--- src/rtl/text_pkg.sv ---
// Shared character codes, FSM state type and cursor operations for the text writer.
package text_pkg;

    localparam logic [7:0] CHAR_SPACE = 8'h20;
    localparam logic [7:0] CHAR_CR    = 8'h0D;
    localparam logic [7:0] CHAR_LF    = 8'h0A;
    localparam logic [7:0] CHAR_BS    = 8'h08;
    localparam logic [7:0] CHAR_FF    = 8'h0C;

    localparam logic [7:0] PRINT_LO = 8'h20;
    localparam logic [7:0] PRINT_HI = 8'h7E;

    typedef enum logic {
        IDLE  = 1'b0,
        CLEAR = 1'b1
    } state_e;

    typedef enum logic [2:0] {
        OP_NONE    = 3'd0,
        OP_INC     = 3'd1,
        OP_NEWLINE = 3'd2,
        OP_CR      = 3'd3,
        OP_HOME    = 3'd4,
        OP_DEC     = 3'd5
    } cursor_op_e;

endpackage

--- src/rtl/text_cursor.sv ---
// Row/column cursor registers with wrap-around increment, newline, home and
// decrement operations, plus the combinational linear cell address.
module text_cursor
    import text_pkg::*;
#(
    parameter int addr_width = 7,
    parameter int COLS       = 16,
    parameter int ROWS       = 5,
    parameter int ROW_W      = $clog2(ROWS),
    parameter int COL_W      = $clog2(COLS)
) (
    input  logic                  clk,
    input  logic                  rstn,
    input  cursor_op_e            op,
    output logic [ROW_W-1:0]      row,
    output logic [COL_W-1:0]      col,
    output logic [addr_width-1:0] addr
);

    localparam logic [COL_W-1:0] COL_LAST = COL_W'(COLS - 1);
    localparam logic [ROW_W-1:0] ROW_LAST = ROW_W'(ROWS - 1);

    logic [ROW_W-1:0] row_d;
    logic [COL_W-1:0] col_d;
    logic [ROW_W-1:0] row_next;

    // Next row with wrap back to the top; there is no scrolling.
    assign row_next = (row == ROW_LAST) ? '0 : row + ROW_W'(1);

    always_comb begin
        row_d = row;
        col_d = col;
        case (op)
            OP_INC: begin
                if (col == COL_LAST) begin
                    col_d = '0;
                    row_d = row_next;
                end else begin
                    col_d = col + COL_W'(1);
                end
            end
            OP_NEWLINE: begin
                col_d = '0;
                row_d = row_next;
            end
            OP_CR: begin
                col_d = '0;
            end
            OP_HOME: begin
                col_d = '0;
                row_d = '0;
            end
            OP_DEC: begin
                if (col != '0) begin
                    col_d = col - COL_W'(1);
                end
            end
            default: ;
        endcase
    end

    always_ff @(posedge clk or negedge rstn) begin
        if (!rstn) begin
            row <= '0;
            col <= '0;
        end else begin
            row <= row_d;
            col <= col_d;
        end
    end

    assign addr = addr_width'(row) * addr_width'(COLS) + addr_width'(col);

endmodule

--- src/rtl/text_writer.sv ---
// Producer side of the character-cell text RAM: decodes a byte stream into RAM
// writes and cursor moves, and runs a space-fill clear sweep.
// Build option: TEXT_WRITER_CLEAR_ON_RESET_EN runs a full sweep after reset.
module text_writer
    import text_pkg::*;
#(
    parameter int addr_width = 7,
    parameter int data_width = 8,
    parameter int COLS       = 16,
    parameter int ROWS       = 5
) (
    input  logic                       clk,
    input  logic                       rstn,
    input  logic [data_width-1:0]      in_data,
    input  logic                       in_valid,
    output logic                       in_ready,
    input  logic                       clear,
    output logic                       write_en,
    output logic [addr_width-1:0]      waddr,
    output logic [data_width-1:0]      din,
    output logic [$clog2(ROWS)-1:0]    cursor_row,
    output logic [$clog2(COLS)-1:0]    cursor_col,
    output logic                       busy,
    output logic                       state_dbg
);

    localparam int ROW_W = $clog2(ROWS);
    localparam int COL_W = $clog2(COLS);
    localparam logic [addr_width-1:0] LAST_ADDR = addr_width'(COLS * ROWS - 1);
    localparam logic [data_width-1:0] SPACE     = data_width'(CHAR_SPACE);

    state_e                  state_q, state_d;
    logic [addr_width-1:0]   sweep_q, sweep_d;
    logic                    wen_d;
    logic [addr_width-1:0]   waddr_d;
    logic [data_width-1:0]   din_d;
    cursor_op_e              cur_op;
    logic [addr_width-1:0]   cur_addr;
    logic                    init_req;
    logic                    accept;
    logic                    printable;

`ifdef TEXT_WRITER_CLEAR_ON_RESET_EN
    logic init_q;

    always_ff @(posedge clk or negedge rstn) begin
        if (!rstn) begin
            init_q <= 1'b1;
        end else if (state_q == CLEAR) begin
            init_q <= 1'b0;
        end
    end

    assign init_req = init_q;
`else
    assign init_req = 1'b0;
`endif

    // A byte transfers on a rising edge where in_valid && in_ready; in_valid may
    // be held across not-ready cycles and the byte is taken once ready rises.
    assign in_ready  = (state_q == IDLE) && !clear && !init_req;
    assign accept    = in_valid && in_ready;
    assign busy      = (state_q == CLEAR);
    assign state_dbg = state_q;
    assign printable = (in_data >= data_width'(PRINT_LO)) &&
                       (in_data <= data_width'(PRINT_HI));

    always_comb begin
        state_d = state_q;
        sweep_d = sweep_q;
        wen_d   = 1'b0;
        waddr_d = waddr;
        din_d   = din;
        cur_op  = OP_NONE;
        case (state_q)
            IDLE: begin
                if (clear || init_req ||
                    (accept && in_data == data_width'(CHAR_FF))) begin
                    state_d = CLEAR;
                    sweep_d = '0;
                    cur_op  = OP_HOME;
                end else if (accept) begin
                    if (printable) begin
                        wen_d   = 1'b1;
                        waddr_d = cur_addr;
                        din_d   = in_data;
                        cur_op  = OP_INC;
                    end else if (in_data == data_width'(CHAR_CR)) begin
                        cur_op = OP_CR;
                    end else if (in_data == data_width'(CHAR_LF)) begin
                        cur_op = OP_NEWLINE;
                    end else if (in_data == data_width'(CHAR_BS) &&
                                 cursor_col != '0) begin
                        // Erase the cell the cursor moves back onto.
                        wen_d   = 1'b1;
                        waddr_d = cur_addr - addr_width'(1);
                        din_d   = SPACE;
                        cur_op  = OP_DEC;
                    end
                end
            end
            CLEAR: begin
                wen_d   = 1'b1;
                waddr_d = sweep_q;
                din_d   = SPACE;
                if (sweep_q == LAST_ADDR) begin
                    state_d = IDLE;
                end else begin
                    sweep_d = sweep_q + addr_width'(1);
                end
            end
            default: state_d = IDLE;
        endcase
    end

    always_ff @(posedge clk or negedge rstn) begin
        if (!rstn) begin
            state_q  <= IDLE;
            sweep_q  <= '0;
            write_en <= 1'b0;
            waddr    <= '0;
            din      <= '0;
        end else begin
            state_q  <= state_d;
            sweep_q  <= sweep_d;
            write_en <= wen_d;
            waddr    <= waddr_d;
            din      <= din_d;
        end
    end

    text_cursor #(
        .addr_width (addr_width),
        .COLS       (COLS),
        .ROWS       (ROWS),
        .ROW_W      (ROW_W),
        .COL_W      (COL_W)
    ) u_cursor (
        .clk  (clk),
        .rstn (rstn),
        .op   (cur_op),
        .row  (cursor_row),
        .col  (cursor_col),
        .addr (cur_addr)
    );

endmodule

--- config.mk ---
export PLATFORM = asap7
export DESIGN_NAME = text_writer
export DESIGN_NICKNAME = d
export VERILOG_FILES = /design/src/rtl/text_pkg.sv /design/src/rtl/text_cursor.sv /design/src/rtl/text_writer.sv
export SDC_FILE = /design/constraint.sdc
export NUM_CORES = 1
export LEC_CHECK = 0
export ABC_AREA = 1
export CAP_MARGIN = 40
export CORE_UTILIZATION = 45
export CORNER = BC
export DETAILED_ROUTE_END_ITERATION = 8
export DONT_BUFFER_PORTS = 1
export PLACE_DENSITY_LB_ADDON = 0.15
export SETUP_SLACK_MARGIN = 10.0
export SYNTH_ARGS = -nofsm -noshare
export SYNTH_HDL_FRONTEND = slang
export SYNTH_HIERARCHICAL = 1
export SYNTH_MINIMUM_KEEP_SIZE = 0
export SYNTH_SLANG_ARGS = --single-unit
--- constraint.sdc ---
# times in ps, capacitances in fF
create_clock -name clk -period 260 [get_ports clk]
set_clock_uncertainty 5 [all_clocks]
set_input_delay 52 -clock clk [delete_from_list [all_inputs] [get_ports clk]]
set_output_delay 52 -clock clk [all_outputs]
set_load 1 [all_outputs]
==> impl_metrics.json, run 1 <==
{
  "die_x_um": 10.8,
  "viasPerCell": 5.89,
  "crit_chain": "INVx2 -> NOR2x2 -> AND2x4 -> AO21x1 -> AO21x2 -> INVx4 -> NOR2x2 -> AOI21x1 -> NAND2x2 -> NOR2x2 -> NAND2x1 -> OAI21x1",
  "regArea_um2": 11.4,
  "routedWlPerCell_um": 1.58,
  "busiest_layer": "M2",
  "insertedDiodeCount": 0,
  "ys_warn_count": 33,
  "utilization_pct": 52.3,
  "grt-ovfl-total": 0,
  "pre_cts_ws_ps": 9.91,
  "synthDistinctLibCells": 31,
  "clock-sinks": 30,
  "wirelength_um": 610,
  "drtPass1Iterations": 3,
  "p_clk_share_pct": 15.2,
  "fin_nets": 334,
  "tns_ps": 0,
  "power_density_mw_per_mm2": 24200,
  "clk_latency_ps": 38,
  "synth_top_area_share_pct": 32.4,
  "finalHoldViolCount": 0,
  "clk_path_buf_depth": 2,
  "critPathKind": "reg -> reg",
  "outcome": "finished clean",
  "cts-htree-levels": 2,
  "grt_use_m4_pct": 2.16,
  "drtIter0Drc": 34,
  "slowest_stage": "DFFASRHQNx1",
  "drc": 0,
  "rrSetupSlack_ps": 18,
  "p_switching_mw": 0.426,
  "dp_hpwl_um": 490,
  "final_cell_count_no_fill": 387,
  "cp_max_fo": 12,
  "ios": 38,
  "cp_common_cell": "NOR2x2",
  "grt_usage_pct": 7.01,
  "max_freq_ghz": 4.14,
  "dp_cells": 377,
  "grt_pass1_wl_mm": 1.02,
  "grt_pass1_vias": 2198,
  "cp-end-kind": "flop",
  "maxSlewHeadroom_pct": 69.4,
  "critPathMaxStageDelay_ps": 49,
  "cellLeakagePower_nw": 21.2,
  "ant_nets": 0,
  "crit_family": "simple AND/OR/NAND/NOR gates",
  "fin_crit_sh_pct": 92.9,
  "grt_max_degree": 31,
  "worstPathArrival_ps": 262,
  "gp_congestion": 0.567,
  "global_route.usage.m3_pct": 14.3,
  "syn_area_um2": 35.1,
  "yosys.area.top_type": "DFFASRHQNx1",
  "synth-seq-area-share_pct": 32.4,
  "combPwrFrac_pct": 54.7,
  "worst_slack_ps": 18.4,
  "syn2layout_area_growth_pct": 12.8,
  "max_cap_viol_count": 0,
  "crit_required_ps": 280,
  "vias": 2279,
  "p_int_mw": 0.529,
  "multiInputGateArea_um2": 20.0,
  "clkTransAtPathRegs_ps": 22,
  "postSynthAreaPerCell_um2": 0.123,
  "crit_buf_inv": 2,
  "slew_violations": 0,
  "start_util_pct": 46.4,
  "period_needed_ps": 242,
  "tightest_slew_ps": 98.0,
  "cts_buffers": 5,
  "swShare_pct": 44.6,
  "peakVddDrop_mv": 4.58,
  "setup_viol_count_final": 0,
  "portBuffers": 0,
  "design.core.area_um2": 75.6,
  "root_buffer": "BUFx2",
  "rsz0062_at_grt": "false",
  "rows": 32,
  "startpoint_type": "flop",
  "grt_use_m2_pct": 15.2,
  "holdWs_ps": 11.6,
  "dieArea_um2": 117,
  "synth_seq_cells": 30,
  "hold_path.class": "in -> reg",
  "nFillCells": 451,
  "dieHeight_um": 10.8,
  "drive_above_1_share_pct": 25.7,
  "synth_cells": 285,
  "synthTopCellsByArea": "DFFASRHQNx1 32%, NAND2x1 9.7%, OAI21x1 9.0%, NOR2x1 7.7%, AOI21x1 6.3%",
  "sequentialPowerShare_pct": 30.0,
  "tritoncts": "done"
}
-- worst paths after layout --
path	start	endpoint	cells after the start
max	busy	u_cursor/col[0]	12
min	in_data[5]	din[5]	2
max reg2reg	busy	u_cursor/col[0]	12
min reg2reg	waddr[2]	waddr[2]	1
max in group asynchronous	rstn	u_cursor/col[1]	1
min in group asynchronous	rstn	sweep_q[4]	1
-- area by class of cell --
cell class	instances	area share, %
clock buffers	7	2.10
multi-input cells	186	50.7
flip-flops and latches	30	28.8
tie cells	31	3.43
well taps	64	4.72
inverters	51	6.38
repair buffers	17	3.73
clock inverters	1	0.184
-- metal layers --
metal  wire (um)  share of wire [%]
M7             0                  0
M6             0                  0
M5            32                5.2
M4            45                7.4
M3           293                 48
M2           238                 39
-- state kept, by name, summed over array words and instances, names as in the netlist --
register      count
u_cursor/col      4
waddr             7
sweep_q           7
u_cursor/row      3
din               7
write_en          1
busy              1
-- layout by cell type, fill, tap and decap left out, drive strengths merged --
master	count
NAND2	47
AND3	13
AO21	14
OA21	3
OAI21	27
TIEHI	30
AOI22	1
NAND3	4
XNOR2	1
BUF	24
XOR2	8
TIELO	1
DFFASRHQN	30
AND4	2
OR3	1
NOR2	37
NOR3	1
AND2	7
INV	52
OA211	1
AOI21	19
-- power by group through the flow --
stage,combinational [mW],clock [mW],sequential [mW]
floorplan,0.465,0,0.299
global placement,0.518,0,0.291
detailed placement,0.522,0,0.293
CTS,0.527,0.148,0.288
global route,0.552,0.153,0.292
finish,0.523,0.146,0.287
-- stage by stage --
| step | instance area [um2] | power [mW] |
|---|---|---|
| after CTS | 39.4 | 0.962 |
| after global placement | 38.4 | 0.810 |
| after floorplan | 36.5 | 0.764 |
| final | 39.5 | 0.955 |
| after detailed placement | 38.4 | 0.815 |
| after global routing | 39.5 | 0.996 |
-- logic make-up (layout without fill, tap and decap cells) --
family / Yosys count / count (layout) / synth area share (%)
XOR/XNOR: 9 / 9 / 4.12
AND/OR/NAND/NOR: 112 / 112 / 31.9
buffers and inverters: 66 / 76 / 10.4
flip-flops: 30 / 30 / 32.4
other: 3 / 31 / 0.374
AO/OA/AOI/OAI: 65 / 65 / 20.7
-- timing repair --
| item | in CTS | in global routing |
|---|---|---|
| setup buffers | 0 | 1 |
| hold buffers | 1 | 0 |
| resized for setup | 0 | 1 |
| hold endpoints to repair | 30 | 0 |
| endpoints found under the setup margin | 0 | 5 |
-- synthesized netlist by cell type --
| master | number |
|---|---|
| AND2x2 | 6 |
| AND2x4 | 1 |
| AND3x1 | 13 |
| AND4x1 | 2 |
| AO21x1 | 8 |
| AO21x2 | 6 |
| AOI21x1 | 19 |
| AOI22x1 | 1 |
| BUFx2 | 12 |
| BUFx3 | 2 |
| BUFx6f | 1 |
| DFFASRHQNx1 | 30 |
| INVx1 | 41 |
| INVx2 | 6 |
| INVx3 | 2 |
| INVx4 | 2 |
| NAND2x1 | 39 |
| NAND2x2 | 8 |
| NAND3x1 | 3 |
| NAND3x2 | 1 |
| NOR2x1 | 31 |
| NOR2x2 | 6 |
| NOR3x1 | 1 |
| OA211x2 | 1 |
| OA21x2 | 3 |
| OAI21x1 | 27 |
| OR3x1 | 1 |
| TIEHIx1 | 2 |
| TIELOx1 | 1 |
| XNOR2x2 | 1 |
| XOR2x2 | 8 |
(Power assumes the default switching activity.)
==> run 2: changes to the inputs <==
--- a/config.mk
+++ b/config.mk
@@ -10,4 +10,5 @@
 export CORE_UTILIZATION = 45
 export CORNER = BC
+export CTS_BUF_LIST = BUFx2_ASAP7_75t_R
 export DETAILED_ROUTE_END_ITERATION = 8
 export DONT_BUFFER_PORTS = 1
==> constraint.sdc (replaced) <==
# times in ps, capacitances in fF
create_clock -name clk -period 260 [get_ports clk]
set_clock_uncertainty 5 [all_clocks]
set_input_delay 26 -clock clk [delete_from_list [all_inputs] [get_ports clk]]
set_output_delay 26 -clock clk [all_outputs]
set_load 1 [all_outputs]
==> run 2 against run 1 <==
Compared with the run above: non-clock buffer count grew 10; die area is the same; sequential power is essentially flat; highest routed layer unchanged; design area grew 1.4%; sequential share of layout area shrank 0.41 points.
==> impl_metrics.json, run 2 (same netlist as run 1, synthesis figures left out) <==
{
  "outcome": "finished clean",
  "rows": 32,
  "gp_congestion": 0.527,
  "tritoncts": "done",
  "hold_path.class": "in -> reg",
  "utilization_pct": 53.0,
  "dpl_cell_area_um2": 38.3,
  "dieHeight_um": 10.8,
  "startpoint_type": "flop",
  "die_x_um": 10.8,
  "slowest_stage": "DFFASRHQNx1",
  "dp_hpwl_um": 483,
  "rr_worst_depth": 12,
  "final_cell_mix": "38 x INVx1, 38 x NAND2x1, 30 x NOR2x1, 30 x DFFASRHQNx1, 30 x TIEHIx1",
  "grt_max_degree": 31,
  "holdWs_ps": 4.30,
  "pre_cts_ws_ps": 11.0,
  "syn2layout_area_growth_pct": 14.4,
  "cts_buffers": 5,
  "cp-end-kind": "flop",
  "vias": 2333,
  "rsz0062_at_grt": "false",
  "viasPerCell": 5.88,
  "grt_pass1_vias": 2184,
  "setup_viol_count_final": 0,
  "tightest_slew_ps": 99.4,
  "worst_slack_ps": 21.3,
  "design_area_um2": 40.1,
  "insertedDiodeCount": 0,
  "reg2reg_to": "u_cursor/col[0]",
  "worstReg2RegStart": "busy",
  "ant_nets": 0,
  "cts-htree-levels": 2,
  "cp_common_cell": "NOR2x2",
  "grt_usage_pct": 6.88,
  "root_buffer": "BUFx2",
  "crit_family": "simple AND/OR/NAND/NOR gates",
  "clock-sinks": 30,
  "wirelength_um": 612,
  "drive_above_1_share_pct": 28.2,
  "clk_path_buf_depth": 2,
  "fin_crit_sh_pct": 91.8,
  "drc": 0,
  "max_freq_ghz": 4.19,
  "routedWlPerCell_um": 1.54,
  "portBuffers": 0,
  "grt_pass1_wl_mm": 1.01,
  "cp_num_cells": 12,
  "ios": 38,
  "grt-ovfl-total": 0,
  "critPathKind": "reg -> reg",
  "dieArea_um2": 117,
  "clkTransAtPathRegs_ps": 25,
  "max_cap_viol_count": 0,
  "crit_required_ps": 288,
  "power_density_mw_per_mm2": 22700,
  "fin_nets": 344,
  "critPathMaxStageDelay_ps": 48,
  "tns_ps": 0,
  "nFillCells": 439,
  "hold_depth": 3,
  "rrSetupSlack_ps": 21,
  "start_util_pct": 46.4,
  "finalHoldViolCount": 0,
  "slew_violations": 0,
  "total_power_mw": 0.911,
  "crit_chain": "INVx2 -> NOR2x2 -> AND2x4 -> AO21x2 -> AO21x2 -> BUFx6f -> NOR2x2 -> AOI21x1 -> NAND2x2 -> NOR2x2 -> NAND2x1 -> OAI21x1",
  "cellLeakagePower_nw": 21.6,
  "critPathLaunch": "busy",
  "hold_start": "in_data[2]",
  "drtPass1Iterations": 3,
  "clk_latency_ps": 38,
  "worstPathArrival_ps": 266,
  "period_needed_ps": 239,
  "cp_max_fo": 6,
  "crit_buf_inv": 2,
  "hold_end": "din[2]",
  "maxSlewHeadroom_pct": 68.9,
  "top_regs": "din: 7 flops, sweep_q: 7 flops, waddr: 7 flops",
  "dp_cells": 375,
  "design.core.area_um2": 75.6,
  "peakVddDrop_mv": 4.07,
  "final_cell_count_no_fill": 397,
  "drtIter0Drc": 53
}
==> run 2: layout make-up <==
class	count	area [um2]	area share, %
Tap cell	64	1.87	4.65
Timing Repair Buffer	27	2.38	5.93
Multi-Input combinational cell	186	20.0	50.0
Clock buffer	5	0.365	0.909
Sequential cell	30	11.4	28.4
Inverter	51	2.52	6.29
Tie cell	31	1.36	3.38
Clock inverter	3	0.190	0.473
==> run 2: tightest hold or removal path, cell delays in order <==
cell and delay (ps):
BUFx2 11, AND3x1 10, AO21x2 13
==> run 2: how the worst max path moves through the flow <==
stage,end,slack (ps)
final,u_cursor/col[0],21
after global routing,u_cursor/col[0],13
after CTS,u_cursor/col[1],12
after detailed placement,u_cursor/col[1],11
after global placement,u_cursor/col[1],15
after floorplan,u_cursor/row[0],-12
==> run 2: per-layer routing <==
layer	up-vias	wire, um	track usage, %	share of wire (%)
M1	937	-	-	-
M2	1261	233	15.4	38
M3	105	298	13.9	49
M4	30	52	2.34	8.5
M5	0	26	1.95	4.2
M6	0	0	0	0
M7	-	0	0	0
==> run 2: power breakdown <==
part | leakage, nW | internal, mW | switching, mW
Clock | 0.332 | 0.0306 | 0.0668
Combinational | 18.0 | 0.224 | 0.302
Sequential | 3.35 | 0.228 | 0.0595
==> run 2: what timing repair did <==
action / CTS / global route
endpoints found under the setup margin: 3 / 3
hold endpoints to repair: 37 / 2
pin swaps: 0 / 3
hold buffers: 10 / 1
setup buffers: 0 / 3
gates resized for setup: 1 / 1
==> run 3: changes to the inputs <==
CTS_BUF_LIST = not set   (was BUFx2_ASAP7_75t_R)
==> run 3 against run 2 <==
Compared with the run above: power rose by 5.5%; first-iteration DRC count fell by 13%; sequential share of layout area fell by 0.25 points; setup slack improved by 0.25 ps; hold slack got worse by 0.55 ps; combinational power barely moved; die area did not move; utilization rose by 0.46 points; via count barely moved; highest routed layer unchanged.
==> impl_metrics.json, run 3 (same netlist as run 1, synthesis figures left out) <==
{
  "grt_usage_pct": 6.91,
  "cp_max_fo": 6,
  "root_buffer": "BUFx2",
  "crit_chain": "INVx2 -> NOR2x2 -> AND2x4 -> AO21x2 -> AO21x2 -> BUFx6f -> NOR2x2 -> AOI21x1 -> NAND2x2 -> NOR2x2 -> NAND2x1 -> OAI21x1",
  "startpoint_type": "flop",
  "swShare_pct": 44.6,
  "period_needed_ps": 238,
  "final_cell_mix": "38 x INVx1, 38 x NAND2x1, 30 x NOR2x1, 30 x DFFASRHQNx1, 30 x TIEHIx1",
  "cts_buffers": 5,
  "cellLeakagePower_nw": 22.0,
  "p_clk_share_pct": 15.3,
  "portBuffers": 0,
  "max_freq_ghz": 4.19,
  "p_int_mw": 0.532,
  "vias": 2334,
  "grt_pass1_vias": 2189,
  "hold_path.class": "in -> reg",
  "start_util_pct": 46.4,
  "ant_nets": 0,
  "critPathMaxStageDelay_ps": 48,
  "drtIter0Drc": 46,
  "wirelength_um": 616,
  "cts-htree-levels": 2,
  "top_regs": "din: 7 flops, sweep_q: 7 flops, waddr: 7 flops",
  "holdWs_ps": 3.75,
  "syn2layout_area_growth_pct": 15.4,
  "utilization_pct": 53.5,
  "sequentialPowerShare_pct": 29.9,
  "grt-ovfl-total": 0,
  "slowest_stage": "DFFASRHQNx1",
  "dieHeight_um": 10.8,
  "worst_slack_ps": 21.6,
  "fin_nets": 344,
  "dieArea_um2": 117,
  "clock-sinks": 30,
  "setup_viol_count_final": 0,
  "clk_path_buf_depth": 2,
  "rsz0062_at_grt": "false",
  "rows": 32,
  "cp-end-kind": "flop",
  "drc": 0,
  "outcome": "finished clean",
  "ios": 38,
  "critPathKind": "reg -> reg",
  "grt_max_degree": 31,
  "peakVddDrop_mv": 4.37,
  "finalHoldViolCount": 0,
  "slew_violations": 0,
  "max_cap_viol_count": 0,
  "grt_pass1_wl_mm": 1.01,
  "tightest_slew_ps": 100,
  "p_switching_mw": 0.429,
  "drtPass1Iterations": 3,
  "fin_crit_sh_pct": 91.7,
  "maxSlewHeadroom_pct": 68.7,
  "worstPathArrival_ps": 266,
  "die_x_um": 10.8,
  "dp_hpwl_um": 483,
  "tritoncts": "done",
  "combPwrFrac_pct": 54.7,
  "crit_required_ps": 288,
  "clkTransAtPathRegs_ps": 25,
  "clk_latency_ps": 38,
  "viasPerCell": 5.88,
  "routedWlPerCell_um": 1.55,
  "cp_common_cell": "NOR2x2",
  "insertedDiodeCount": 0,
  "power_density_mw_per_mm2": 23800,
  "nFillCells": 441,
  "drive_above_1_share_pct": 28.2,
  "gp_congestion": 0.527,
  "pre_cts_ws_ps": 11.0,
  "design.core.area_um2": 75.6
}
-- run 3: final timing paths --
check	start	cells after the start	slack (ps)	end
setup / recovery	busy	12	22	u_cursor/col[0]
hold / removal	in_data[2]	3	4	din[2]
setup reg to reg	busy	12	22	u_cursor/col[0]
hold reg to reg	waddr[1]	1	33	waddr[1]
max in group asynchronous	rstn	2	220	din[3]
min in group asynchronous	rstn	2	10	u_cursor/col[3]
-- run 3: per-layer routing --
layer	vias to the layer above	wire length [um]	share of wire [%]	track usage (%)
M1	937	-	-	-
M2	1257	235	38	15.4
M3	110	298	48	13.9
M4	30	55	8.9	2.34
M5	0	26	4.2	2.06
M6	0	0	0	0
M7	-	0	0	0
-- run 3: area by class of cell --
class,instances,area [um2],share of cell area (%)
Tap cell,64,1.87,4.61
Sequential cell,30,11.4,28.1
Tie cell,31,1.36,3.35
Timing Repair Buffer,27,2.38,5.88
Multi-Input combinational cell,186,20.0,49.6
Inverter,51,2.52,6.24
Clock inverter,1,0.0729,0.180
Clock buffer,7,0.831,2.05
-- run 3: metrics by stage --
stage	cell area [um2]	power (mW)	TNS (ps)	instances
3_5_place_dp	38.3	0.815	0	375
2_1_floorplan	36.5	0.764	-76.8	313
5_1_grt	40.4	1.00	0	397
6_report	40.4	0.961	0	397
4_1_cts	40.0	0.968	0	393
3_3_place_gp	38.2	0.808	0	374
-- run 3: power groups by stage --
stage	combinational, mW	clock (mW)	sequential, mW
6_report	0.526	0.147	0.287
5_1_grt	0.554	0.154	0.292
4_1_cts	0.530	0.150	0.288
3_5_place_dp	0.522	0	0.293
3_3_place_gp	0.516	0	0.292
2_1_floorplan	0.465	0	0.299
-- run 3: repair_timing --
item	CTS	global route
setup endpoints to repair	3	3
pin swaps	0	3
setup buffers	0	3
gates resized for setup	1	1
hold buffers	10	1
endpoints found under the hold margin	37	2
-- run 3: critical path: cells and delay by family, from the launching register on --
kind            cells  cell delay [ps]
simple gates        6               83
flops               1               48
buf+inv             2               28
compound gates      4               66
